This run uses the ASAP7 PDK with modified .lib files. The gates' delay, capacitance and power values were changed, so the results differ from those of the original ASAP7. The other PDK files (.lef, .gds, wire RC) are unchanged.

==> src/rtl/counter_pkg.sv <==
// Shared types and constants for the counter controller slice.
package counter_pkg;

    typedef enum logic [2:0] {
        IDLE   = 3'd0,
        CLEAR  = 3'd1,
        UP     = 3'd2,
        DOWN   = 3'd3,
        FINISH = 3'd4
    } state_e;

    localparam logic OP_ADD = 1'b0;
    localparam logic OP_SUB = 1'b1;
    localparam int   CNT_W  = 16;

    // States in which the prescaler runs and the datapath may step
    function automatic logic is_counting(input state_e s);
        return (s == UP) || (s == DOWN);
    endfunction

endpackage

==> src/rtl/counter_ctrl_if.sv <==
// Request/status interface between the user side and counter_ctrl.
// With PAUSE_EN defined an extra pause request is carried.
interface counter_ctrl_if #(
    parameter int SWEEP_W = 8
) ();

`ifdef PAUSE_EN
    logic               pause;
`endif
    logic               start;
    logic               stop;
    logic               mode;
    logic [SWEEP_W-1:0] sweeps;
    logic               busy;
    logic               done;
    logic               dir;

    modport master (
`ifdef PAUSE_EN
        output pause,
`endif
        output start, stop, mode, sweeps,
        input  busy, done, dir
    );

    modport slave (
`ifdef PAUSE_EN
        input  pause,
`endif
        input  start, stop, mode, sweeps,
        output busy, done, dir
    );

endinterface

==> src/rtl/counter_ctrl_tick_prescaler.sv <==
// tick_prescaler: counts 0..TICK_DIV-1 while enabled and flags the last count
// as the step tick; clr forces the count back to zero.
module tick_prescaler #(
    parameter int TICK_DIV = 1
) (
    input  logic clk,
    input  logic rst,
    input  logic clr,
    input  logic en,
    output logic tick
);

    localparam int            CW   = (TICK_DIV > 1) ? $clog2(TICK_DIV) : 1;
    localparam logic [CW-1:0] LAST = CW'(TICK_DIV - 1);
    localparam logic [CW-1:0] ZERO = {CW{1'b0}};
    localparam logic [CW-1:0] ONE  = CW'(1'b1);

    logic [CW-1:0] cnt_r;

    // Prescale counter: cleared on request, frozen while disabled
    always_ff @(posedge clk) begin
        if (rst) begin
            cnt_r <= ZERO;
        end else if (clr) begin
            cnt_r <= ZERO;
        end else if (en) begin
            cnt_r <= (cnt_r == LAST) ? ZERO : cnt_r + ONE;
        end else begin
            cnt_r <= cnt_r;
        end
    end

    assign tick = en && (cnt_r == LAST);

endmodule

==> src/rtl/counter_ctrl.sv <==
// counter_ctrl: sequences the 16-bit up/down counter datapath from start/stop
// requests and the z/m limit flags. Optional macro PAUSE_EN adds a pause input.
module counter_ctrl
    import counter_pkg::*;
#(
    parameter int TICK_DIV = 1,
    parameter int SWEEP_W  = 8
) (
    input  logic          clk,
    input  logic          rst,
    counter_ctrl_if.slave req,
    input  logic          z,
    input  logic          m,
    output logic          op,
    output logic          c_ld,
    output logic          c_clr
);

    localparam logic [SWEEP_W-1:0] SWEEP_ZERO = {SWEEP_W{1'b0}};
    localparam logic [SWEEP_W-1:0] SWEEP_ONE  = SWEEP_W'(1'b1);

    state_e             state_r;
    state_e             state_next_s;
    logic               mode_r;
    logic               mode_next_s;
    logic [SWEEP_W-1:0] left_r;
    logic [SWEEP_W-1:0] left_next_s;
    logic               busy_r;
    logic               done_r;
    logic               dir_r;
    logic               pause_s;
    logic               cnt_en_s;
    logic               pre_clr_s;
    logic               tick_s;
    logic               op_s;
    logic               c_ld_s;
    logic               c_clr_s;

`ifdef PAUSE_EN
    assign pause_s = req.pause;
`else
    assign pause_s = 1'b0;
`endif

    // Prescaler restarts on every state change so each phase begins a full period
    assign cnt_en_s  = is_counting(state_r) && !pause_s;
    assign pre_clr_s = !is_counting(state_r) || (state_next_s != state_r);

    tick_prescaler #(
        .TICK_DIV (TICK_DIV)
    ) u_prescaler (
        .clk  (clk),
        .rst  (rst),
        .clr  (pre_clr_s),
        .en   (cnt_en_s),
        .tick (tick_s)
    );

    // Next-state, sweep bookkeeping and datapath control decode
    always_comb begin
        state_next_s = state_r;
        mode_next_s  = mode_r;
        left_next_s  = left_r;
        op_s         = OP_ADD;
        c_ld_s       = 1'b0;
        c_clr_s      = 1'b0;
        case (state_r)
            IDLE: begin
                if (req.start) begin
                    state_next_s = CLEAR;
                    mode_next_s  = req.mode;
                    left_next_s  = (req.sweeps == SWEEP_ZERO) ? SWEEP_ONE : req.sweeps;
                end else begin
                    state_next_s = IDLE;
                end
            end
            CLEAR: begin
                c_clr_s = 1'b1;
                if (req.stop) begin
                    state_next_s = IDLE;
                end else begin
                    state_next_s = UP;
                end
            end
            UP: begin
                op_s = OP_ADD;
                if (tick_s && !m) begin
                    c_ld_s = 1'b1;
                end else begin
                    c_ld_s = 1'b0;
                end
                if (req.stop) begin
                    state_next_s = IDLE;
                end else if (tick_s && m) begin
                    if (!mode_r || (left_r <= SWEEP_ONE)) begin
                        left_next_s  = SWEEP_ZERO;
                        state_next_s = FINISH;
                    end else begin
                        left_next_s  = left_r - SWEEP_ONE;
                        state_next_s = DOWN;
                    end
                end else begin
                    state_next_s = UP;
                end
            end
            DOWN: begin
                op_s = OP_SUB;
                if (tick_s && !z) begin
                    c_ld_s = 1'b1;
                end else begin
                    c_ld_s = 1'b0;
                end
                if (req.stop) begin
                    state_next_s = IDLE;
                end else if (tick_s && z) begin
                    if (left_r <= SWEEP_ONE) begin
                        left_next_s  = SWEEP_ZERO;
                        state_next_s = FINISH;
                    end else begin
                        left_next_s  = left_r - SWEEP_ONE;
                        state_next_s = UP;
                    end
                end else begin
                    state_next_s = DOWN;
                end
            end
            FINISH: begin
                state_next_s = IDLE;
            end
            default: begin
                state_next_s = IDLE;
            end
        endcase
    end

    // State, latched run configuration and registered status outputs
    always_ff @(posedge clk) begin
        if (rst) begin
            state_r <= IDLE;
            mode_r  <= 1'b0;
            left_r  <= SWEEP_ZERO;
            busy_r  <= 1'b0;
            done_r  <= 1'b0;
            dir_r   <= OP_ADD;
        end else begin
            state_r <= state_next_s;
            mode_r  <= mode_next_s;
            left_r  <= left_next_s;
            busy_r  <= (state_next_s != IDLE);
            done_r  <= (state_next_s == FINISH);
            dir_r   <= (state_next_s == DOWN) ? OP_SUB : OP_ADD;
        end
    end

    assign op       = op_s;
    assign c_ld     = c_ld_s;
    assign c_clr    = c_clr_s;
    assign req.busy = busy_r;
    assign req.done = done_r;
    assign req.dir  = dir_r;

endmodule

==> src/flat_wrapper.sv <==
// flat-port wrapper written by rule: the top's interface ports become plain ports
module counter_ctrl_flat import counter_pkg::*;
#(
    parameter int TICK_DIV = 1,
    parameter int SWEEP_W  = 8
)
  (clk, rst, z, m, op, c_ld, c_clr, req_start, req_stop, req_mode, req_sweeps, req_busy, req_done, req_dir);
  counter_ctrl_if #(.SWEEP_W(SWEEP_W)) req_i ();
  input  logic clk;
  input  logic rst;
  input  logic z;
  input  logic m;
  output logic op;
  output logic c_ld;
  output logic c_clr;
  input wire logic [$bits(req_i.start)-1:0] req_start;
  input wire logic [$bits(req_i.stop)-1:0] req_stop;
  input wire logic [$bits(req_i.mode)-1:0] req_mode;
  input wire logic [$bits(req_i.sweeps)-1:0] req_sweeps;
  output wire logic [$bits(req_i.busy)-1:0] req_busy;
  output wire logic [$bits(req_i.done)-1:0] req_done;
  output wire logic [$bits(req_i.dir)-1:0] req_dir;
  assign req_i.start = req_start;
  assign req_i.stop = req_stop;
  assign req_i.mode = req_mode;
  assign req_i.sweeps = req_sweeps;
  assign req_busy = req_i.busy;
  assign req_done = req_i.done;
  assign req_dir = req_i.dir;
  counter_ctrl #(.TICK_DIV(TICK_DIV), .SWEEP_W(SWEEP_W)) u_core (.clk(clk), .rst(rst), .req(req_i), .z(z), .m(m), .op(op), .c_ld(c_ld), .c_clr(c_clr));
endmodule
==> config.mk <==
export PLATFORM = asap7
export DESIGN_NAME = counter_ctrl_flat
export DESIGN_NICKNAME = d
export VERILOG_FILES = /design/src/rtl/counter_pkg.sv /design/src/rtl/counter_ctrl_if.sv /design/src/rtl/counter_ctrl_tick_prescaler.sv /design/src/rtl/counter_ctrl.sv /design/src/flat_wrapper.sv
export SDC_FILE = /design/constraint.sdc
export NUM_CORES = 1
export LEC_CHECK = 0
export BUFFER_PORTS_ARGS = -buffer_cell BUFx4_ASAP7_75t_R
export CAP_MARGIN = 20
export CORE_AREA = 1.5 1.5 6.8 7
export CORNER = TC
export CTS_CLUSTER_DIAMETER = 8
export DETAILED_ROUTE_END_ITERATION = 6
export DIE_AREA = 0 0 8.3 8.5
export PLACE_DENSITY = 0.75
export SKIP_LAST_GASP = 1
export SLEW_MARGIN = 25
export SYNTH_ARGS = -nofsm -noshare
export SYNTH_HDL_FRONTEND = slang
export SYNTH_SLANG_ARGS = --single-unit
export TC_NLDM_LIB_FILES = /design/modified/asap7sc7p5t_AO_RVT_TT_nldm_211120.lib /design/modified/asap7sc7p5t_INVBUF_RVT_TT_nldm_220122.lib /design/modified/asap7sc7p5t_OA_RVT_TT_nldm_211120.lib /design/modified/asap7sc7p5t_SIMPLE_RVT_TT_nldm_211120.lib /design/modified/asap7sc7p5t_SEQ_RVT_TT_nldm_220123.lib
==> constraint.sdc <==
# times in ps, capacitances in fF
create_clock -name clk -period 190 [get_ports clk]
set_clock_uncertainty 20 [all_clocks]
set_input_delay 28.5 -clock clk [delete_from_list [all_inputs] [get_ports clk]]
set_output_delay 28.5 -clock clk [all_outputs]
set_load 2 [all_outputs]
==> asap7_excerpts/config.mk <==
# Excerpt of asap7/config.mk
# A value set with ?= is a default, which the design's own settings replace.
export DONT_USE_CELLS          = *x1p*_ASAP7* *xp*_ASAP7*
export DONT_USE_CELLS          += SDF* ICG*
export PLACE_DENSITY ?= 0.60
export MIN_ROUTING_LAYER       ?= M2
export MIN_CLK_ROUTING_LAYER   ?= M4
export MAX_ROUTING_LAYER       ?= M7
==> asap7_excerpts/tech.lef <==
# Excerpt of asap7/lef/asap7_tech_1x_201209.lef
LAYER M2
  TYPE ROUTING ;
  DIRECTION HORIZONTAL ;
  WIDTH 0.018 ;
  PITCH 0.045 0.036 ;
END M2
LAYER M3
  TYPE ROUTING ;
  DIRECTION VERTICAL ;
  PITCH 0.036 ;
  WIDTH 0.018 ;
END M3
LAYER M4
  TYPE ROUTING ;
  DIRECTION HORIZONTAL ;
  PITCH 0.048 ;
  WIDTH 0.024 ;
END M4
LAYER M5
  TYPE ROUTING ;
  DIRECTION VERTICAL ;
  PITCH 0.048 ;
  WIDTH 0.024 ;
END M5
LAYER M6
  TYPE ROUTING ;
  DIRECTION HORIZONTAL ;
  PITCH 0.064 ;
  WIDTH 0.032 ;
END M6
LAYER M7
  TYPE ROUTING ;
  DIRECTION VERTICAL ;
  PITCH 0.064 ;
  WIDTH 0.032 ;
  TYPE ROUTING ;
  DIRECTION VERTICAL ;
END M7
# Excerpt of asap7/lef/asap7sc7p5t_28_R_1x_220121a.lef
SITE asap7sc7p5t
  CLASS CORE ;
  SIZE 0.054 BY 0.270 ;
END asap7sc7p5t
==> asap7_excerpts/setRC.tcl <==
# Excerpt of asap7/setRC.tcl
# Resistance in kohm and capacitance in fF, per um of wire. Final timing uses extracted values instead.
set_layer_rc -layer M2 -resistance 4.62311E-02 -capacitance 1.84542E-01
set_layer_rc -layer M3 -resistance 3.63251E-02 -capacitance 1.53955E-01
set_layer_rc -layer M4 -resistance 2.03083E-02 -capacitance 1.89434E-01
set_layer_rc -layer M5 -resistance 1.93005E-02 -capacitance 1.71593E-01
set_layer_rc -layer M6 -resistance 1.18619E-02 -capacitance 1.76146E-01
set_layer_rc -layer M7 -resistance 1.25311E-02 -capacitance 1.47030E-01
set_wire_rc -signal -resistance 3.23151E-02 -capacitance 1.73323E-01
set_wire_rc -clock -resistance 5.13971E-02 -capacitance 1.44549E-01
==> asap7_excerpts/modified/cells.lib <==
/* modified .lib: these are not the original PDK's values */
/* An excerpt, not the whole library; the values are the modified ones that the flow read. Cells:
   for some kinds of gate, the type with the most instances after synthesis of run 1. It also covers
   part of the worst setup path after layout of run 1. Delay tables are given for some arcs of that
   path, cut to the rows and columns near its slews and loads. Where several tables fit an arc's
   edges, the slowest sets its delay; tables that set no delay on this path are left out. Further
   tables are examples, with their first few index points only. All files have the units and
   conditions of the first. Everything else is left out. */
/* /design/modified/asap7sc7p5t_AO_RVT_TT_nldm_211120.lib (modified) */
library (asap7sc7p5t_AO_RVT_TT_nldm_211120) {
  delay_model : table_lookup;
  capacitive_load_unit (1,ff);
  leakage_power_unit : "1pW";
  time_unit : "1ps";
  voltage_unit : "1V";
  input_threshold_pct_fall : 50;
  input_threshold_pct_rise : 50;
  nom_voltage : 0.7;
  output_threshold_pct_fall : 50;
  output_threshold_pct_rise : 50;
  slew_lower_threshold_pct_fall : 10;
  slew_lower_threshold_pct_rise : 10;
  slew_upper_threshold_pct_fall : 90;
  slew_upper_threshold_pct_rise : 90;
  lu_table_template (delay_template_7x7_x1) {
    variable_1 : input_net_transition;
    variable_2 : total_output_net_capacitance;
  }
  power_lut_template (power_template_7x7_x1) {
    variable_1 : input_transition_time;
    variable_2 : total_output_net_capacitance;
  }
  cell (AO21x2_ASAP7_75t_R) {
    area : 0.10206;
    pin (Y) {
      direction : output;
      function : "(A1 * A2) + (B)";
      max_capacitance : 92.16;
      timing () {
        related_pin : "B";
        timing_sense : positive_unate;
        timing_type : combinational;
        when : "(!A1 * A2)";
        cell_fall (delay_template_7x7_x1) {
          index_1 ("5, 10");
          index_2 ("1.44, 2.88");
          values ( \
            "23.8474, 27.1226", \
            "25.0317, 28.3057" \
          );
        }
      }
    }
    pin (A1) {
      direction : input;
      capacitance : 0.539649;
      rise_capacitance : 0.539649;
      fall_capacitance : 0.532303;
    }
    pin (A2) {
      direction : input;
      capacitance : 0.554646;
      rise_capacitance : 0.554646;
      fall_capacitance : 0.554256;
    }
    pin (B) {
      direction : input;
      capacitance : 0.555273;
      rise_capacitance : 0.54825;
      fall_capacitance : 0.555273;
    }
  }
  cell (AO32x1_ASAP7_75t_R) {
    area : 0.11664;
    leakage_power () {
      value : 113.001;
    }
    pin (Y) {
      direction : output;
      function : "(A1 * A2 * A3) + (B1 * B2)";
      max_capacitance : 46.08;
      internal_power () {
        related_pin : "B2";
        when : "(!A1 * !A2 * !A3 * B1)";
        rise_power (power_template_7x7_x1) {
          index_1 ("5, 10");
          index_2 ("0.72, 1.44, 2.88");
          values ( \
            "0.122252, 0.126686, 0.131255", \
            "0.119249, 0.123631, 0.128315" \
          );
        }
      }
    }
    pin (A1) {
      direction : input;
      capacitance : 0.487327;
      rise_capacitance : 0.483556;
      fall_capacitance : 0.487327;
    }
    pin (A2) {
      direction : input;
      capacitance : 0.404366;
      rise_capacitance : 0.404366;
      fall_capacitance : 0.400787;
    }
    pin (A3) {
      direction : input;
      capacitance : 0.451367;
      rise_capacitance : 0.451367;
      fall_capacitance : 0.447219;
    }
    pin (B1) {
      direction : input;
      capacitance : 0.429759;
      rise_capacitance : 0.429759;
      fall_capacitance : 0.429746;
    }
    pin (B2) {
      direction : input;
      capacitance : 0.389099;
      rise_capacitance : 0.389099;
      fall_capacitance : 0.38361;
    }
  }
}
/* /design/modified/asap7sc7p5t_INVBUF_RVT_TT_nldm_220122.lib (modified) */
library (asap7sc7p5t_INVBUF_RVT_TT_nldm_211120) {
  lu_table_template (delay_template_7x7_x1) {
    variable_1 : input_net_transition;
    variable_2 : total_output_net_capacitance;
  }
  cell (BUFx2_ASAP7_75t_R) {
    area : 0.0729;
    leakage_power () {
      value : 126.876;
    }
    pin (Y) {
      direction : output;
      function : "A";
      max_capacitance : 92.16;
    }
    pin (A) {
      direction : input;
      capacitance : 0.625106;
      rise_capacitance : 0.625106;
      fall_capacitance : 0.625049;
    }
  }
  cell (BUFx3_ASAP7_75t_R) {
    area : 0.08748;
    pin (Y) {
      direction : output;
      function : "A";
      max_capacitance : 92.16;
      timing () {
        related_pin : "A";
        timing_sense : positive_unate;
        timing_type : combinational;
        cell_fall (delay_template_7x7_x1) {
          index_1 ("5, 10, 20, 40");
          index_2 ("1.44, 2.88");
          values ( \
            "12.3132, 13.9614", \
            "13.5663, 15.2191", \
            "16.2966, 17.9349", \
            "20.8892, 22.6126" \
          );
        }
      }
    }
    pin (A) {
      direction : input;
      capacitance : 0.73662;
      rise_capacitance : 0.73662;
      fall_capacitance : 0.736592;
    }
  }
  cell (BUFx6f_ASAP7_75t_R) {
    area : 0.1458;
    pin (Y) {
      direction : output;
      function : "A";
      max_capacitance : 184.32;
      timing () {
        related_pin : "A";
        timing_sense : positive_unate;
        timing_type : combinational;
        cell_rise (delay_template_7x7_x1) {
          index_1 ("5, 10, 20");
          index_2 ("2.88, 5.76");
          values ( \
            "10.8698, 12.6617", \
            "12.1507, 13.9389", \
            "14.5969, 16.3778" \
          );
        }
      }
    }
    pin (A) {
      direction : input;
      capacitance : 1.40736;
      rise_capacitance : 1.40598;
      fall_capacitance : 1.40736;
    }
  }
  cell (INVx1_ASAP7_75t_R) {
    area : 0.04374;
    leakage_power () {
      value : 70.0876;
    }
    pin (Y) {
      direction : output;
      function : "!A";
      max_capacitance : 46.08;
      timing () {
        related_pin : "A";
        timing_sense : negative_unate;
        timing_type : combinational;
        cell_rise (delay_template_7x7_x1) {
          index_1 ("5, 10");
          index_2 ("0.72, 1.44");
          values ( \
            "4.21336, 6.00316", \
            "5.30661, 7.0857" \
          );
        }
      }
    }
    pin (A) {
      direction : input;
      capacitance : 0.557935;
      rise_capacitance : 0.557935;
      fall_capacitance : 0.557682;
    }
  }
}
/* /design/modified/asap7sc7p5t_OA_RVT_TT_nldm_211120.lib (modified) */
library (asap7sc7p5t_OA_RVT_TT_nldm_211120) {
  lu_table_template (delay_template_7x7_x1) {
    variable_1 : input_net_transition;
    variable_2 : total_output_net_capacitance;
  }
  cell (OA21x2_ASAP7_75t_R) {
    area : 0.10206;
    leakage_power () {
      value : 154.705;
    }
    pin (Y) {
      direction : output;
      function : "(A1 * B) + (A2 * B)";
      max_capacitance : 92.16;
      timing () {
        related_pin : "A1";
        timing_sense : positive_unate;
        timing_type : combinational;
        cell_rise (delay_template_7x7_x1) {
          index_1 ("5, 10, 20");
          index_2 ("1.44, 2.88, 5.76");
          values ( \
            "16.8279, 19.7702, 24.8769", \
            "18.0413, 20.9815, 26.0819", \
            "20.6822, 23.5778, 28.6872" \
          );
        }
      }
    }
    pin (A1) {
      direction : input;
      capacitance : 0.515856;
      rise_capacitance : 0.508845;
      fall_capacitance : 0.515856;
    }
    pin (A2) {
      direction : input;
      capacitance : 0.543949;
      rise_capacitance : 0.543049;
      fall_capacitance : 0.543949;
    }
    pin (B) {
      direction : input;
      capacitance : 0.532568;
      rise_capacitance : 0.532568;
      fall_capacitance : 0.525553;
    }
  }
}
/* /design/modified/asap7sc7p5t_SIMPLE_RVT_TT_nldm_211120.lib (modified) */
library (asap7sc7p5t_SIMPLE_RVT_TT_nldm_211120) {
  lu_table_template (delay_template_7x7_x1) {
    variable_1 : input_net_transition;
    variable_2 : total_output_net_capacitance;
  }
  power_lut_template (power_template_7x7_x1) {
    variable_1 : input_transition_time;
    variable_2 : total_output_net_capacitance;
  }
  cell (AND2x4_ASAP7_75t_R) {
    area : 0.1458;
    pin (Y) {
      direction : output;
      function : "(A * B)";
      max_capacitance : 184.32;
      timing () {
        related_pin : "B";
        timing_sense : positive_unate;
        timing_type : combinational;
        cell_fall (delay_template_7x7_x1) {
          index_1 ("20, 40, 80");
          index_2 ("2.88, 5.76, 11.52");
          values ( \
            "20.7551, 23.4468, 27.9486", \
            "26.3214, 29.069, 33.7542", \
            "34.0649, 37.0603, 41.9143" \
          );
        }
      }
    }
    pin (A) {
      direction : input;
      capacitance : 1.23761;
      rise_capacitance : 1.23761;
      fall_capacitance : 1.21017;
    }
    pin (B) {
      direction : input;
      capacitance : 1.19356;
      rise_capacitance : 1.19239;
      fall_capacitance : 1.19356;
    }
  }
  cell (AND3x1_ASAP7_75t_R) {
    area : 0.08748;
    leakage_power () {
      value : 135.018;
    }
    pin (Y) {
      direction : output;
      function : "(A * B * C)";
      max_capacitance : 46.08;
    }
    pin (A) {
      direction : input;
      capacitance : 0.713604;
      rise_capacitance : 0.712813;
      fall_capacitance : 0.713604;
    }
    pin (B) {
      direction : input;
      capacitance : 0.669148;
      rise_capacitance : 0.669148;
      fall_capacitance : 0.654732;
    }
    pin (C) {
      direction : input;
      capacitance : 0.668271;
      rise_capacitance : 0.668271;
      fall_capacitance : 0.652525;
    }
  }
  cell (NAND2x1_ASAP7_75t_R) {
    area : 0.08748;
    leakage_power () {
      value : 74.8131;
    }
    pin (Y) {
      direction : output;
      function : "(!A) + (!B)";
      max_capacitance : 46.08;
      timing () {
        related_pin : "A";
        timing_sense : negative_unate;
        timing_type : combinational;
        cell_rise (delay_template_7x7_x1) {
          index_1 ("5, 10, 20");
          index_2 ("0.72, 1.44");
          values ( \
            "8.19791, 10.5396", \
            "9.55307, 11.9717", \
            "12.4431, 14.8161" \
          );
        }
      }
      internal_power () {
        related_pin : "B";
        rise_power (power_template_7x7_x1) {
          index_1 ("5, 10");
          index_2 ("0.72, 1.44, 2.88");
          values ( \
            "0.174506, 0.181447, 0.18707", \
            "0.16764, 0.173079, 0.17937" \
          );
        }
      }
    }
    pin (A) {
      direction : input;
      capacitance : 0.940674;
      rise_capacitance : 0.940674;
      fall_capacitance : 0.906272;
    }
    pin (B) {
      direction : input;
      capacitance : 0.940814;
      rise_capacitance : 0.939401;
      fall_capacitance : 0.940814;
    }
  }
  cell (NOR2x1_ASAP7_75t_R) {
    area : 0.08748;
    leakage_power () {
      value : 91.0897;
    }
    pin (Y) {
      direction : output;
      function : "(!A * !B)";
      max_capacitance : 46.08;
    }
    pin (A) {
      direction : input;
      capacitance : 0.86117;
      rise_capacitance : 0.828819;
      fall_capacitance : 0.86117;
    }
    pin (B) {
      direction : input;
      capacitance : 0.874775;
      rise_capacitance : 0.874775;
      fall_capacitance : 0.872651;
    }
  }
  cell (NOR2x2_ASAP7_75t_R) {
    area : 0.1458;
    pin (Y) {
      direction : output;
      function : "(!A * !B)";
      max_capacitance : 92.16;
      timing () {
        related_pin : "B";
        timing_sense : negative_unate;
        timing_type : combinational;
        cell_rise (delay_template_7x7_x1) {
          index_1 ("5, 10, 20");
          index_2 ("1.44, 2.88, 5.76");
          values ( \
            "7.42784, 10.0131, 15.1405", \
            "8.80295, 11.4573, 16.5981", \
            "11.0611, 14.2489, 19.3911" \
          );
        }
      }
    }
    pin (A) {
      direction : input;
      capacitance : 1.66048;
      rise_capacitance : 1.60187;
      fall_capacitance : 1.66048;
    }
    pin (B) {
      direction : input;
      capacitance : 1.76371;
      rise_capacitance : 1.76371;
      fall_capacitance : 1.75743;
    }
  }
  cell (OR4x1_ASAP7_75t_R) {
    area : 0.10206;
    leakage_power () {
      value : 96.8213;
    }
    pin (Y) {
      direction : output;
      function : "(A) + (B) + (C) + (D)";
      max_capacitance : 46.08;
      timing () {
        related_pin : "A";
        timing_sense : positive_unate;
        timing_type : combinational;
        cell_rise (delay_template_7x7_x1) {
          index_1 ("5, 10, 20");
          index_2 ("0.72, 1.44, 2.88");
          values ( \
            "12.8217, 15.7341, 21.2659", \
            "14.4318, 17.3305, 22.8675", \
            "17.201, 20.1013, 25.6455" \
          );
        }
      }
    }
    pin (A) {
      direction : input;
      capacitance : 0.572328;
      rise_capacitance : 0.572328;
      fall_capacitance : 0.568798;
    }
    pin (B) {
      direction : input;
      capacitance : 0.529781;
      rise_capacitance : 0.519431;
      fall_capacitance : 0.529781;
    }
    pin (C) {
      direction : input;
      capacitance : 0.525866;
      rise_capacitance : 0.515548;
      fall_capacitance : 0.525866;
    }
    pin (D) {
      direction : input;
      capacitance : 0.544543;
      rise_capacitance : 0.5326;
      fall_capacitance : 0.544543;
    }
  }
  cell (XNOR2x2_ASAP7_75t_R) {
    area : 0.16038;
    leakage_power () {
      value : 321.69;
    }
    pin (Y) {
      direction : output;
      function : "(A * B) + (!A * !B)";
      max_capacitance : 92.16;
      timing () {
        related_pin : "A";
        timing_sense : positive_unate;
        timing_type : combinational;
        when : "B";
        cell_rise (delay_template_7x7_x1) {
          index_1 ("5, 10");
          index_2 ("1.44, 2.88");
          values ( \
            "20.5566, 24.0258", \
            "21.6404, 25.1092" \
          );
        }
      }
    }
    pin (A) {
      direction : input;
      capacitance : 0.992108;
      rise_capacitance : 0.987761;
      fall_capacitance : 0.992108;
    }
    pin (B) {
      direction : input;
      capacitance : 0.959155;
      rise_capacitance : 0.959155;
      fall_capacitance : 0.852485;
    }
  }
}
/* /design/modified/asap7sc7p5t_SEQ_RVT_TT_nldm_220123.lib (modified) */
library (asap7sc7p5t_SEQ_RVT_TT_nldm_220123) {
  lu_table_template (delay_template_7x7) {
    variable_1 : input_net_transition;
    variable_2 : total_output_net_capacitance;
  }
  power_lut_template (passive_power_template_7x1) {
    variable_1 : input_transition_time;
  }
  cell (DFFHQNx1_ASAP7_75t_R) {
    area : 0.2916;
    leakage_power () {
      value : 273.387;
    }
    pin (QN) {
      direction : output;
      function : "IQN";
      max_capacitance : 46.08;
    }
    pin (CLK) {
      direction : input;
      capacitance : 0.450999;
      rise_capacitance : 0.450744;
      fall_capacitance : 0.450999;
      internal_power () {
        when : "(!D * !QN)";
        fall_power (passive_power_template_7x1) {
          index_1 ("5, 10");
          values ( \
            "0.550884, 0.547589" \
          );
        }
      }
    }
    pin (D) {
      direction : input;
      capacitance : 0.530881;
      rise_capacitance : 0.530881;
      fall_capacitance : 0.527921;
    }
    ff (IQN,IQNN) {
      clocked_on : "CLK";
      next_state : "!D";
    }
  }
  cell (DFFHQNx2_ASAP7_75t_R) {
    area : 0.30618;
    pin (QN) {
      direction : output;
      function : "IQN";
      max_capacitance : 92.16;
      timing () {
        related_pin : "CLK";
        timing_sense : non_unate;
        timing_type : rising_edge;
        cell_fall (delay_template_7x7) {
          index_1 ("20, 40, 80");
          index_2 ("1.44, 2.88, 5.76");
          values ( \
            "42.7939, 46.9557, 53.437", \
            "46.7031, 50.8603, 57.3442", \
            "52.092, 56.253, 62.7375" \
          );
        }
      }
    }
    pin (CLK) {
      direction : input;
      capacitance : 0.451116;
      rise_capacitance : 0.451116;
      fall_capacitance : 0.45079;
    }
    pin (D) {
      direction : input;
      capacitance : 0.531078;
      rise_capacitance : 0.531078;
      fall_capacitance : 0.52808;
    }
    ff (IQN,IQNN) {
      clocked_on : "CLK";
      next_state : "!D";
    }
  }
}
# results with the modified .lib
* Yosys cells after proc, flatten, opt, wreduce, memory -nomap -nowiden
Cells that the tools add are included.
** Word-level totals
- Flip-flop bits (word level) :: 16
- Input bits :: 15
- Word-level logic and storage cells :: 66
** Cells by class
- $add $sub $neg :: 2
- Magnitude comparators :: 1
- Equality and inequality tests :: 11
- Mux-type cells :: 25
- Bitwise gates (word level) :: 1
- Reductions and logical operators :: 19
** Operators by type and width (count)
- two-way mux 8 bit :: 8
- case mux 8 bit (3 select lines) :: 1
- two-way mux 3 bit :: 6
- case mux 3 bit (4 select lines) :: 1
- inequality test 2 bit (second input constant) :: 5
- equality test 3 x 2 -> 1 bit (second input constant) :: 3
- <= comparator 8 x 1 -> 1 bit (second input constant) :: 1
- zero test 8 bit :: 1
- subtractor 8 x 1 -> 8 bit (second input constant) :: 1
- two-way mux 1 bit :: 7
- AND reduction 6 bit :: 1
- nonzero test 3 bit :: 2
- logical AND 1 bit :: 5
- zero test 1 bit :: 4
- equality test 3 x 1 -> 1 bit (second input constant) :: 1
- equality test 3 bit (second input constant) :: 1
- zero test 3 bit :: 1
- logical OR 1 bit :: 3
- inequality test 3 bit :: 1
- two-way mux 2 bit :: 1
- case mux 1 bit (2 select lines) :: 1
- AND reduction 2 bit :: 1
- OR reduction 2 bit :: 1
- adder 1 bit (second input constant) :: 1
- inverter 1 bit :: 1

* Longest topological paths before layout
Gate-level depths: netlist of run 1.
- Depth after elaboration :: 10
- Depth in mapped cells :: 7
- Depth with buffers taken out :: 5

* Modules after synthesis
A second synthesis of run 1 with hierarchy kept.
** Second synthesis, totals
- Cell total of the unflattened synthesis :: 133
- Area total of the unflattened synthesis :: 15.265 sq um
** Modules (own cells, without submodules)
- counter_ctrl :: instances 1, cells each 132, area an instance 15.192 sq um, seq. area each 4.082 sq um
- tick_prescaler :: instances 1, cells each 1, area an instance 0.073 sq um, seq. area each 0.000 sq um

* Worst setup path after synthesis of run 1
Ideal clock, no wire load.
- Path type :: reg2reg
- Start point :: reg u_core.state_r[1]
- End point :: reg u_core.left_r[1]
- Library setup time :: 3.3 ps
- Arrival :: 200.0 ps
- Required time :: 166.7 ps
- Setup slack :: -33.3 ps
- Cell stages (with the launch flop) :: 8
- Buffers on the path :: 2
- Path through :: DFFHQNx1 > INVx1 > OA211x2 > BUFx2 > AND2x2 > AO32x1 > AO32x1 > BUFx2
** On the way
- Longest elaborated chain between the ends :: 6
** RTL lines
- from (decl) :: line counter_ctrl.sv:22 : state_e state_r;
- from (signal assigned) :: line counter_ctrl.sv:146 : state_r <= state_next_s;
- equality test 3 x 2 -> 1 bit :: line counter_pkg.sv:18, counter_ctrl.sv:67
- logical OR 1 bit :: line counter_pkg.sv:18 : return (s == UP) || (s == DOWN);
- logical AND 1 bit :: line counter_ctrl_tick_prescaler.sv:33 : assign tick = en && (cnt_r == LAST);
- logical AND 1 bit (on tied branches) :: line counter_ctrl.sv:94, counter_ctrl.sv:115
- inequality test 2 bit (no line)
- AND reduction 6 bit (no line)
- to (signal assigned) :: line counter_ctrl.sv:148 : left_r <= left_next_s;
- to (decl) :: line counter_ctrl.sv:26 : logic [SWEEP_W-1:0] left_r;
Parallel ways exist; a longest one is shown, timed or not.
A chain may end at the register's enable or synchronous reset.

* Worst setup path in the final report of run 1
- Start point :: reg u_core.state_r[0]
- End point :: out c_ld
** On the way
- Longest elaborated chain between the ends :: 6
** RTL lines
- equality test 3 x 2 -> 1 bit :: line counter_pkg.sv:18, counter_ctrl.sv:67
- logical OR 1 bit :: line counter_pkg.sv:18
- logical AND 1 bit :: line counter_ctrl_tick_prescaler.sv:33
- logical AND 1 bit (on tied branches) :: line counter_ctrl.sv:108, counter_ctrl.sv:87
- two-way mux 1 bit (on tied branches) :: line counter_ctrl.sv:108, counter_ctrl.sv:87
- case mux 1 bit (2 select lines) (*) :: line counter_ctrl.sv:67 : case (state_r)
- to (decl) :: line flat_wrapper.sv:14 : output logic c_ld;
Mark *: on every way between the ends. The rest lies on a longest branch, timed or not.

* Use of the excerpt's cells after synthesis of run 1
** Cells by type
- INVx1 :: count 15, area 0.656 sq um
- DFFHQNx1 :: count 14, area 4.082 sq um
- NAND2x1 :: count 9, area 0.787 sq um
- AO32x1 :: count 7, area 0.816 sq um
- OA21x2 :: count 7, area 0.714 sq um
- AND3x1 :: count 7, area 0.612 sq um
- BUFx2 :: count 7, area 0.510 sq um
- NOR2x1 :: count 5, area 0.437 sq um
- OR4x1 :: count 2, area 0.204 sq um
- XNOR2x2 :: count 1, area 0.160 sq um
- BUFx6f :: count 1, area 0.146 sq um
- AO21x2 :: count 1, area 0.102 sq um
- types not in the excerpt (13) :: count 34, area 3.980 sq um
- total :: count 110, area 13.209 sq um

* Cell delays on the worst setup path of the routed design of run 1
Extracted parasitics: loads include the wires, and delays are computed at the effective capacitance, not at the whole load.
** Launch
- Path type :: reg2out
- Launch clock arrival :: 31.4 ps
** Arcs
- DFFHQNx2 :: timing arc CLK -> QN, transitions rise -> fall, input wire delay 0.0 ps, input slew 20.2 ps, fanout 2, load capacitance 3.07 fF, cell delay 47.3 ps
- AND2x4 :: timing arc B -> Y, transitions fall -> fall, input wire delay 0.3 ps, input slew 21.6 ps, fanout 2, load capacitance 1.47 fF, cell delay 19.8 ps
- AO21x2 :: timing arc B -> Y, transitions fall -> fall, input wire delay 0.2 ps, input slew 6.5 ps, fanout 3, load capacitance 2.53 fF, cell delay 26.6 ps
- BUFx3 :: timing arc A -> Y, transitions fall -> fall, input wire delay 0.3 ps, input slew 14.4 ps, fanout 2, load capacitance 2.73 fF, cell delay 16.1 ps
- NOR2x2 :: timing arc B -> Y, transitions fall -> rise, input wire delay 0.2 ps, input slew 8.2 ps, fanout 1, load capacitance 1.80 fF, cell delay 8.9 ps
- BUFx6f :: timing arc A -> Y, transitions rise -> rise, input wire delay 0.2 ps, input slew 12.0 ps, fanout 1, load capacitance 2.21 fF, cell delay 12.2 ps
** End of the path
- Arrival :: 163.8 ps
- Required time :: 141.5 ps
- Setup slack :: -22.3 ps

# results with the modified .lib
==> results of run 1 <==
-- critical path: stages, from the launching register on --
cell and delay, ps:
DFFHQNx2_ASAP7_75t_R 47, AND2x4_ASAP7_75t_R 20, AO21x2_ASAP7_75t_R 27, BUFx3_ASAP7_75t_R 16
NOR2x2_ASAP7_75t_R 9, BUFx6f_ASAP7_75t_R 12
-- registers in the layout (all words and copies together), names as in the netlist --
signal           cells
u_core.left_r        8
u_core.state_r       2
u_core.req.done      1
u_core.req.busy      1
u_core.mode_r        1
u_core.req.dir       1
-- synth_stat cells --
master                number
NAND2x1_ASAP7_75t_R        9
AOI221x1_ASAP7_75t_R       1
DFFHQNx1_ASAP7_75t_R      14
INVx1_ASAP7_75t_R         15
OAI21x1_ASAP7_75t_R        2
AO21x1_ASAP7_75t_R         4
AND3x4_ASAP7_75t_R         1
AO21x2_ASAP7_75t_R         1
AO32x1_ASAP7_75t_R         7
OA21x2_ASAP7_75t_R         7
XNOR2x2_ASAP7_75t_R        1
AND3x1_ASAP7_75t_R         7
AND4x1_ASAP7_75t_R         3
OR4x1_ASAP7_75t_R          2
AOI211x1_ASAP7_75t_R       3
BUFx6f_ASAP7_75t_R         1
AO221x1_ASAP7_75t_R        3
AND4x2_ASAP7_75t_R         1
OR3x1_ASAP7_75t_R          2
BUFx2_ASAP7_75t_R          7
NOR2x1_ASAP7_75t_R         5
AOI21x1_ASAP7_75t_R        1
OR2x2_ASAP7_75t_R          1
OA211x2_ASAP7_75t_R        6
AND2x2_ASAP7_75t_R         6
-- power breakdown --
group,switching [mW],internal [mW]
Sequential,0.00472,0.0919
Combinational,0.0441,0.0540
Clock,0.0302,0.0291
-- final timing paths --
check	start	to	slack [ps]	depth (start not counted)
min	rst	u_core.left_r[4]$_SDFFE_PP0P_	4	3
max	u_core.state_r[0]$_SDFF_PP0_	c_ld	-22	5
max reg2reg	u_core.state_r[0]$_SDFF_PP0_	u_core.left_r[6]$_SDFFE_PP0P_	-14	7
min reg2reg	u_core.mode_r$_SDFFE_PP0P_	u_core.mode_r$_SDFFE_PP0P_	36	2
-- area by class of cell --
type	instances	area [sq um]
multi-input cells	73	8.21
fillers	142	7.19
repair buffers	52	5.19
flip-flops and latches	14	4.10
well taps	38	1.11
inverters	15	0.685
clock buffers	4	0.394
-- metal layers --
layer,GRT usage,part of all wire,vias to the layer above
M1,-,-,490
M2,0.116,0.36,634
M3,0.122,0.51,75
M4,0.0194,0.077,20
M5,0.0183,0.050,0
M6,0,0,0
M7,0,0,-
-- cells by family (layout without fill, tap and decap cells) --
logic type / Yosys count / count (layout) / synth area share
simple gates: 37 / 37 / 0.262
buf+inv: 23 / 71 / 0.0993
xor+xnor: 1 / 1 / 0.0121
flops: 14 / 14 / 0.309
compound gates: 35 / 35 / 0.318
-- what timing repair did --
item,in CTS,in global routing
endpoints found under the hold margin,2,0
setup buffers,3,2
pin swaps,13,4
endpoints found under the setup margin,12,12
gates resized for setup,9,1
hold buffers,1,0
-- metrics by stage --
step | hold slack (ps) | power (mW) | area [sq um] | cells
after detailed placement | 27.7 | 0.189 | 18.3 | 186
after global routing | 3.66 | 0.260 | 19.7 | 196
after CTS | 4.04 | 0.251 | 19.4 | 194
after global placement | 27.6 | 0.188 | 18.3 | 186
after floorplan | 6.65 | 0.158 | 13.6 | 110
final | 4.22 | 0.254 | 19.7 | 196
-- layout by cell type (no fill, tap or decap), types with 3 or more instances in the layout --
master	count
BUFx4_ASAP7_75t_R	17
AND2x4_ASAP7_75t_R	4
OA21x2_ASAP7_75t_R	7
AO32x1_ASAP7_75t_R	7
BUFx3_ASAP7_75t_R	26
AOI211x1_ASAP7_75t_R	3
BUFx2_ASAP7_75t_R	4
DFFHQNx1_ASAP7_75t_R	13
AO21x1_ASAP7_75t_R	3
NOR2x1_ASAP7_75t_R	4
NAND2x1_ASAP7_75t_R	8
AND3x1_ASAP7_75t_R	6
OA211x2_ASAP7_75t_R	6
INVx1_ASAP7_75t_R	13
AO221x1_ASAP7_75t_R	3
BUFx6f_ASAP7_75t_R	6
==> results.py, run 1 <==
metrics = {
    "setup_path": {
        "critPathKind": "reg2out",
        "worst_ep_required_time_ps": 142,
        "critical_path.endpoint_type": "primary output",
        "timing.critical_path.from_type": "flip-flop",
        "critical_path.max_fanout": 3,
        "worst-endpoint-arrival_ps": 164,
    },
    "hold_path": {
        "min-delay-path-class": "in2reg",
    },
    "route": {
        "detail_route.wirelength_um": 323,
        "vias_per_cell": 6.22,
        "drtAntennaViolNets": 0,
        "drtIter0Drc": 22,
        "iteration_count_of_the_initial_detailed_routing_pass": 4,
        "avgRoutedWirePerCell_um": 1.65,
        "via_total_after_detailed_routing": 1219,
        "dr_wl_m4_um": 25,
        "m2Wirelength_um": 116,
        "drc_violations_left": 0,
        "routed-wl-m3_um": 164,
    },
    "floorplan": {
        "fp-row-count": 19,
        "die_w_um": 8.30,
        "core-area_sq_um": 26.9,
        "starting_density_of_the_core": 0.492,
        "io_pins": 21,
        "fp.dieArea_sq_um": 70.6,
        "chipHeight_um": 8.50,
    },
    "global_routing": {
        "grt.total_usage": 0.0570,
        "grt_overflow": 0,
        "wire_length_of_the_first_global_routing_pass_um": 515,
        "via_count_of_the_first_global_routing_pass": 1217,
        "grt_max_degree": 10,
    },
    "synth": {
        "synth_seq_cells": 14,
        "syn_avg_cell_area_sq_um": 0.120,
        "post_synth_num_cell_types": 25,
        "synthesis.area_sq_um": 13.2,
        "synth_largest_type_area_fraction": 0.309,
        "synth_top_cells_by_area": "DFFHQNx1_ASAP7_75t_R (31%), AO32x1_ASAP7_75t_R (6.2%), NAND2x1_ASAP7_75t_R (6.0%)",
        "synthDominantAreaCellType": "DFFHQNx1_ASAP7_75t_R",
        "mappedNetlistNets": 125,
        "ys.warnings.count": 1,
        "synth-seq-area-share": 0.309,
        "syn_inst": 110,
    },
    "placement": {
        "pre_cts_ws_ps": -21.6,
        "hpwl_after_detailed_placement_um": 247,
        "place.port_buffers": 20,
        "gp_congestion": 0.495,
    },
    "cts": {
        "cts_h_tree_depth": 1,
        "number_of_cts_inserted_buffers": 3,
        "clk_pin_slew_worst_paths_ps": 20,
        "cts_tree": "done",
        "clockRootBuffer": "BUFx2_ASAP7_75t_R",
        "clock_latency_ps": 32,
        "clock_path_buffers": 2,
        "cts.sink_count": 14,
    },
    "finish": {
        "layout-drive-gt1-share": 0.557,
        "layout.nets": 174,
        "final_antenna_diode_count": 0,
        "utilization": 0.733,
        "synthToLayoutAreaGrowth_pct": 49.0,
    },
    "timing": {
        "timing.fmax_ghz": 4.71,
        "timing.final.max_slew_violations": 0,
        "timing_worst_slew_pin_value_ps": 43.8,
        "setup_slack_ps": -22.3,
        "final.period_utilization": 1.12,
        "grt_setup_unrepaired": "true",
        "hold_viol": 0,
        "timing.slew.headroom": 0.863,
        "setup_violations": 12,
        "setup_tns_ps": -146,
        "period_minus_slack_ps": 212,
    },
    "power_and_ir_drop": {
        "ir_worst_vdd_mv": 7.49,
        "p_leak_nw": 20.3,
        "power_density_of_the_placed_cells_nw_per_um2": 12900,
    },
    "status": {
        "status": "complete, but fails checks",
        "violations_in_the_final_reports": "negative setup slack",
    },
    "run": {
        "max_cap_violations": 0,
    },
}
No activity file was read; power rests on OpenSTA's default activity.
==> inputs of run 2 (changes only) <==
--- a/config.mk
+++ b/config.mk
@@ -6,13 +6,15 @@
 export NUM_CORES = 1
 export LEC_CHECK = 0
 export BUFFER_PORTS_ARGS = -buffer_cell BUFx4_ASAP7_75t_R
-export CAP_MARGIN = 20
-export CORE_AREA = 1.5 1.5 6.8 7
+export CAP_MARGIN = 10
+export CELL_PAD_IN_SITES_DETAIL_PLACEMENT = 1
+export CELL_PAD_IN_SITES_GLOBAL_PLACEMENT = 1
+export CORE_AREA = 1 1 7.1 7.3
 export CORNER = TC
 export CTS_CLUSTER_DIAMETER = 8
 export DETAILED_ROUTE_END_ITERATION = 6
-export DIE_AREA = 0 0 8.3 8.5
-export PLACE_DENSITY = 0.75
+export DIE_AREA = 0 0 8.1 8.3
+export PLACE_DENSITY_LB_ADDON = 0.1
 export SKIP_LAST_GASP = 1
 export SLEW_MARGIN = 25
 export SYNTH_ARGS = -nofsm -noshare
# results with the modified .lib
==> results.py, run 2 (synthesis results as in run 1) <==
metrics = {
    "status": {
        "status": "complete, but fails checks",
        "violations_in_the_final_reports": "negative setup slack",
    },
    "power_and_ir_drop": {
        "power.switching_fraction": 0.320,
        "power.share.clock": 0.180,
        "power_switching_mw": 0.0756,
        "power_report.internal_total_mw": 0.161,
        "p_leak_nw": 19.4,
        "ir_worst_vdd_mv": 3.43,
        "power_density_of_the_placed_cells_nw_per_um2": 12100,
        "pwr-share-seq": 0.413,
        "combPwrFrac": 0.407,
    },
    "floorplan": {
        "io_pins": 21,
        "fp-row-count": 23,
        "core-area_sq_um": 37.6,
        "starting_density_of_the_core": 0.352,
        "die_w_um": 8.10,
        "fp.dieArea_sq_um": 67.2,
        "chipHeight_um": 8.30,
    },
    "cts": {
        "clk_pin_slew_worst_paths_ps": 20,
        "cts.sink_count": 14,
        "cts_h_tree_depth": 1,
        "clockRootBuffer": "BUFx2_ASAP7_75t_R",
        "number_of_cts_inserted_buffers": 3,
        "clock_path_buffers": 2,
        "cts_tree": "done",
        "clock_latency_ps": 32,
    },
    "timing": {
        "timing_worst_slew_pin_value_ps": 47.2,
        "setup_violations": 13,
        "fin_worst_hold_slack_ps": 5.15,
        "grt_setup_unrepaired": "true",
        "timing.fmax_ghz": 4.83,
        "timing.slew.headroom": 0.853,
        "hold_viol": 0,
        "timing.final.max_slew_violations": 0,
        "setup_slack_ps": -17.2,
        "period_minus_slack_ps": 207,
        "final.period_utilization": 1.09,
        "setup_tns_ps": -132,
    },
    "setup_path": {
        "critPathTopFamily": "flip-flops",
        "longest_individual_stage_delay_on_the_worst_path_ps": 46,
        "critPathKind": "reg2out",
        "critical_path.cell_chain": "AND2x4 -> AO21x2 -> BUFx3 -> NOR2x2 -> BUFx6f",
        "worst-endpoint-arrival_ps": 159,
        "critical_path.max_fanout": 3,
        "timing.critical_path.from_type": "flip-flop",
        "worst-path-buf-inv": 2,
        "cpMaxStageDelayCell": "DFFHQNx2_ASAP7_75t_R",
        "worst_ep_required_time_ps": 142,
        "critical_path.endpoint_type": "primary output",
    },
    "global_routing": {
        "grt_overflow": 0,
        "global_route.usage.m2": 0.137,
        "via_count_of_the_first_global_routing_pass": 1287,
        "grt_max_degree": 9,
        "grt.total_usage": 0.0646,
        "grt_util_m4": 0.0207,
        "gr-usage-m3": 0.135,
        "most_used_routing_layer": "M2",
        "wire_length_of_the_first_global_routing_pass_um": 551,
    },
    "route": {
        "drtIter0Drc": 12,
        "via_total_after_detailed_routing": 1219,
        "drtAntennaViolNets": 0,
        "drc_violations_left": 0,
        "avgRoutedWirePerCell_um": 1.64,
        "iteration_count_of_the_initial_detailed_routing_pass": 2,
        "detail_route.wirelength_um": 332,
        "vias_per_cell": 6.03,
    },
    "placement": {
        "post-place-cells": 194,
        "hpwl_after_detailed_placement_um": 277,
        "gp_congestion": 0.458,
        "place.port_buffers": 20,
        "post_placement_cell_area_sq_um": 18.5,
    },
    "finish": {
        "biggestRegsByFlops": "u_core.left_r (8), u_core.state_r (2)",
        "n_fill_cell": 280,
        "finalNonFillerCells": 202,
        "synthToLayoutAreaGrowth_pct": 47.4,
        "layout-drive-gt1-share": 0.545,
        "design_area_final_sq_um": 19.5,
        "largest-register": "u_core.left_r",
        "layout_common_cells": "BUFx3_ASAP7_75t_R (26), BUFx4_ASAP7_75t_R (17), INVx1_ASAP7_75t_R (14)",
        "largest_register_ffs": 8,
        "layout.nets": 172,
        "utilization": 0.518,
        "final_antenna_diode_count": 0,
        "commonest_non_fill_non_tap_cell_in_the_layout": "BUFx3_ASAP7_75t_R",
    },
    "run": {
        "max_cap_violations": 0,
    },
    "hold_path": {
        "min-delay-path-class": "in2reg",
    },
}
## run 2: cell count changes in the layout (fill, tap and decap cells not counted), sizes merged
| cell | change |
|---|---|
| BUF | -3 |
| INV | +1 |
## run 2: power groups by stage
stage                     logic [mW]  clock network [mW]  registers, mW
final                         0.0962              0.0426         0.0976
after floorplan               0.0558                   0          0.102
after CTS                     0.0941              0.0433         0.0979
after global placement        0.0900                   0          0.100
after global routing           0.100              0.0456         0.0980
after detailed placement      0.0906                   0          0.101
## run 2: repair_timing
item,in CTS,in global routing
gates resized for setup,9,1
hold buffers,1,0
hold endpoints to repair,2,0
setup buffers,1,2
setup endpoints to repair,12,13
pin swaps,11,4
## run 2: worst min-delay path: stages
cell,delay [ps]
BUFx2_ASAP7_75t_R,10
BUFx4_ASAP7_75t_R,18
AOI211x1_ASAP7_75t_R,10
## run 2: final cells by class
cell class | count | area (sq um) | area share
Timing Repair Buffer | 50 | 4.90 | 0.252
Inverter | 15 | 0.714 | 0.0367
Clock buffer | 3 | 0.219 | 0.0112
Sequential cell | 14 | 4.10 | 0.210
Tap cell | 46 | 1.34 | 0.0689
Clock inverter | 1 | 0.0437 | 0.00225
Multi-Input combinational cell | 73 | 8.15 | 0.419
## run 2: worst paths after layout
check,from,endpoint,slack [ps],cells past startpoint
max,u_core.state_r[0]$_SDFF_PP0_,c_ld,-17,5
min,rst,u_core.left_r[0]$_SDFFE_PP0P_,5,3
max reg2reg,u_core.state_r[0]$_SDFF_PP0_,u_core.left_r[7]$_SDFFE_PP0P_,-15,6
min reg2reg,u_core.mode_r$_SDFFE_PP0P_,u_core.mode_r$_SDFFE_PP0P_,37,2
## run 2: metrics by stage
step           worst slack, ps  power [mW]
6_report                 -17.2       0.236
5_1_grt                  -21.4       0.244
4_1_cts                  -18.5       0.235
3_5_place_dp             -23.3       0.191
3_3_place_gp             -20.4       0.190
2_1_floorplan            -22.9       0.158
## run 2: routing by layer
metal | vias to the layer above | part of all wire | wire length (um)
M1 | 486 | - | -
M3 | 39 | 0.50 | 166
M4 | 16 | 0.045 | 15
M2 | 678 | 0.40 | 134
M7 | - | 0 | 0
M6 | 0 | 0 | 0
M5 | 0 | 0.045 | 15
==> inputs of run 3 (changes only) <==
--- a/config.mk
+++ b/config.mk
@@ -9,11 +9,11 @@
 export CAP_MARGIN = 10
 export CELL_PAD_IN_SITES_DETAIL_PLACEMENT = 1
 export CELL_PAD_IN_SITES_GLOBAL_PLACEMENT = 1
-export CORE_AREA = 1 1 7.1 7.3
+export CORE_AREA = 2.5 2.5 8.6 8.8
 export CORNER = TC
 export CTS_CLUSTER_DIAMETER = 8
 export DETAILED_ROUTE_END_ITERATION = 6
-export DIE_AREA = 0 0 8.1 8.3
+export DIE_AREA = 0 0 11.1 11.3
 export PLACE_DENSITY_LB_ADDON = 0.1
 export SKIP_LAST_GASP = 1
 export SLEW_MARGIN = 25
# results with the modified .lib
==> results.py, run 3 (synthesis results as in run 1) <==
metrics = {
    "global_routing": {
        "grt_max_degree": 9,
        "wire_length_of_the_first_global_routing_pass_um": 577,
        "grt_overflow": 0,
        "via_count_of_the_first_global_routing_pass": 1206,
        "grt.total_usage": 0.0363,
    },
    "finish": {
        "layout-drive-gt1-share": 0.560,
        "area_used_by_multi_input_combinational_logic_sq_um": 8.15,
        "design_area_final_sq_um": 19.8,
        "biggestRegsByFlops": "u_core.left_r (8), u_core.state_r (2)",
        "largest_register_ffs": 8,
        "commonest_non_fill_non_tap_cell_in_the_layout": "BUFx3_ASAP7_75t_R",
        "layout.nets": 175,
        "largest-register": "u_core.left_r",
        "utilization": 0.552,
        "synthToLayoutAreaGrowth_pct": 50.0,
        "seqCellArea_sq_um": 4.10,
        "final_antenna_diode_count": 0,
        "n_fill_cell": 277,
        "layout_common_cells": "BUFx3_ASAP7_75t_R (30), BUFx4_ASAP7_75t_R (17), INVx1_ASAP7_75t_R (13), DFFHQNx1_ASAP7_75t_R (13), NAND2x1_ASAP7_75t_R (8)",
    },
    "setup_path": {
        "critPathKind": "reg2out",
        "critical_path.endpoint_type": "primary output",
        "timing.critical_path.from_type": "flip-flop",
        "critical_path.max_fanout": 3,
        "worst-endpoint-arrival_ps": 159,
        "worst_ep_required_time_ps": 142,
    },
    "cts": {
        "clockRootBuffer": "BUFx2_ASAP7_75t_R",
        "cts_tree": "done",
        "clock_path_buffers": 2,
        "clock_latency_ps": 31,
        "cts.sink_count": 14,
        "number_of_cts_inserted_buffers": 3,
        "clk_pin_slew_worst_paths_ps": 19,
        "post_cts_hold_buffer_count": 0,
        "cts_h_tree_depth": 1,
    },
    "floorplan": {
        "chipHeight_um": 11.3,
        "fp-row-count": 22,
        "fp.dieArea_sq_um": 125,
        "starting_density_of_the_core": 0.368,
        "core-area_sq_um": 35.9,
        "io_pins": 21,
        "die_w_um": 11.1,
    },
    "route": {
        "m2Wirelength_um": 140,
        "iteration_count_of_the_initial_detailed_routing_pass": 2,
        "routed-wl-m3_um": 175,
        "drtAntennaViolNets": 0,
        "dr_wl_m4_um": 31,
        "drc_violations_left": 0,
        "vias_per_cell": 6.01,
        "drtIter0Drc": 19,
        "avgRoutedWirePerCell_um": 1.81,
        "via_total_after_detailed_routing": 1221,
        "detail_route.wirelength_um": 368,
    },
    "power_and_ir_drop": {
        "p_leak_nw": 20.1,
        "power_mw": 0.253,
        "ir_worst_vdd_mv": 4.02,
        "power_density_of_the_placed_cells_nw_per_um2": 12800,
    },
    "placement": {
        "hpwl_after_detailed_placement_um": 300,
        "pre_cts_ws_ps": -23.4,
        "place.port_buffers": 20,
        "post_placement_cell_area_sq_um": 18.6,
        "gp_congestion": 0.467,
    },
    "timing": {
        "hold_viol": 0,
        "timing.slew.headroom": 0.868,
        "setup_slack_ps": -17.7,
        "timing.fmax_ghz": 4.82,
        "timing_worst_slew_pin_value_ps": 42.3,
        "grt_setup_unrepaired": "true",
        "period_minus_slack_ps": 208,
        "timing.final.max_slew_violations": 0,
        "setup_tns_ps": -156,
        "setup_violations": 13,
        "final.period_utilization": 1.09,
    },
    "status": {
        "violations_in_the_final_reports": "negative setup slack",
        "status": "complete, but fails checks",
    },
    "run": {
        "max_cap_violations": 0,
    },
    "hold_path": {
        "min-delay-path-class": "in2reg",
    },
}
-- run 3: cell count changes in the layout (fill, tap and decap cells not counted), sizes merged --
cell  before  now
INV       16   15
BUF       53   57
-- run 3: worst paths after layout --
check	from	endpoint	slack (ps)	cells past startpoint
worst max-delay path	u_core.state_r[0]$_SDFF_PP0_	c_ld	-18	5
worst min-delay path	rst	u_core.left_r[0]$_SDFFE_PP0P_	4	3
worst max register to register	u_core.state_r[0]$_SDFF_PP0_	u_core.left_r[2]$_SDFFE_PP0P_	-16	6
worst min register to register	u_core.mode_r$_SDFFE_PP0P_	u_core.mode_r$_SDFFE_PP0P_	36	2
-- run 3: area by class of cell --
class	instances	area share
Multi-Input combinational cell	73	0.411
Clock buffer	4	0.0199
Sequential cell	14	0.207
Inverter	15	0.0361
Timing Repair Buffer	53	0.261
Tap cell	44	0.0648
-- run 3: what timing repair did --
action / 4_1_cts / 5_1_grt
resized for setup: 11 / 0
setup buffers: 6 / 0
pin swaps: 10 / 2
endpoints found under the setup margin: 13 / 13
-- run 3: critical path, stage by stage, from the launching register on --
cell	delay (ps)
DFFHQNx2_ASAP7_75t_R	47
AND2x4_ASAP7_75t_R	20
AO21x2_ASAP7_75t_R	24
BUFx3_ASAP7_75t_R	16
NOR2x2_ASAP7_75t_R	9
BUFx6f_ASAP7_75t_R	12
-- run 3: power breakdown --
group          switching (mW)  internal (mW)
sequential            0.00515         0.0921
clock                  0.0281         0.0291
combinational          0.0442         0.0542
-- run 3: layer usage --
layer  vias to the layer above  share of wire  track usage
M1                         492              -            -
M2                         645           0.38       0.0719
M3                          65           0.48       0.0731
M6                           0              0            0
M5                           0          0.057       0.0137
M4                          19          0.084       0.0173
M7                           -              0            0
-- run 3: per-stage QoR --
step,instances,hold slack [ps]
2_1_floorplan,110,6.65
3_3_place_gp,193,35.2
3_5_place_dp,193,35.9
4_1_cts,203,3.40
5_1_grt,203,3.75
6_report,203,3.86
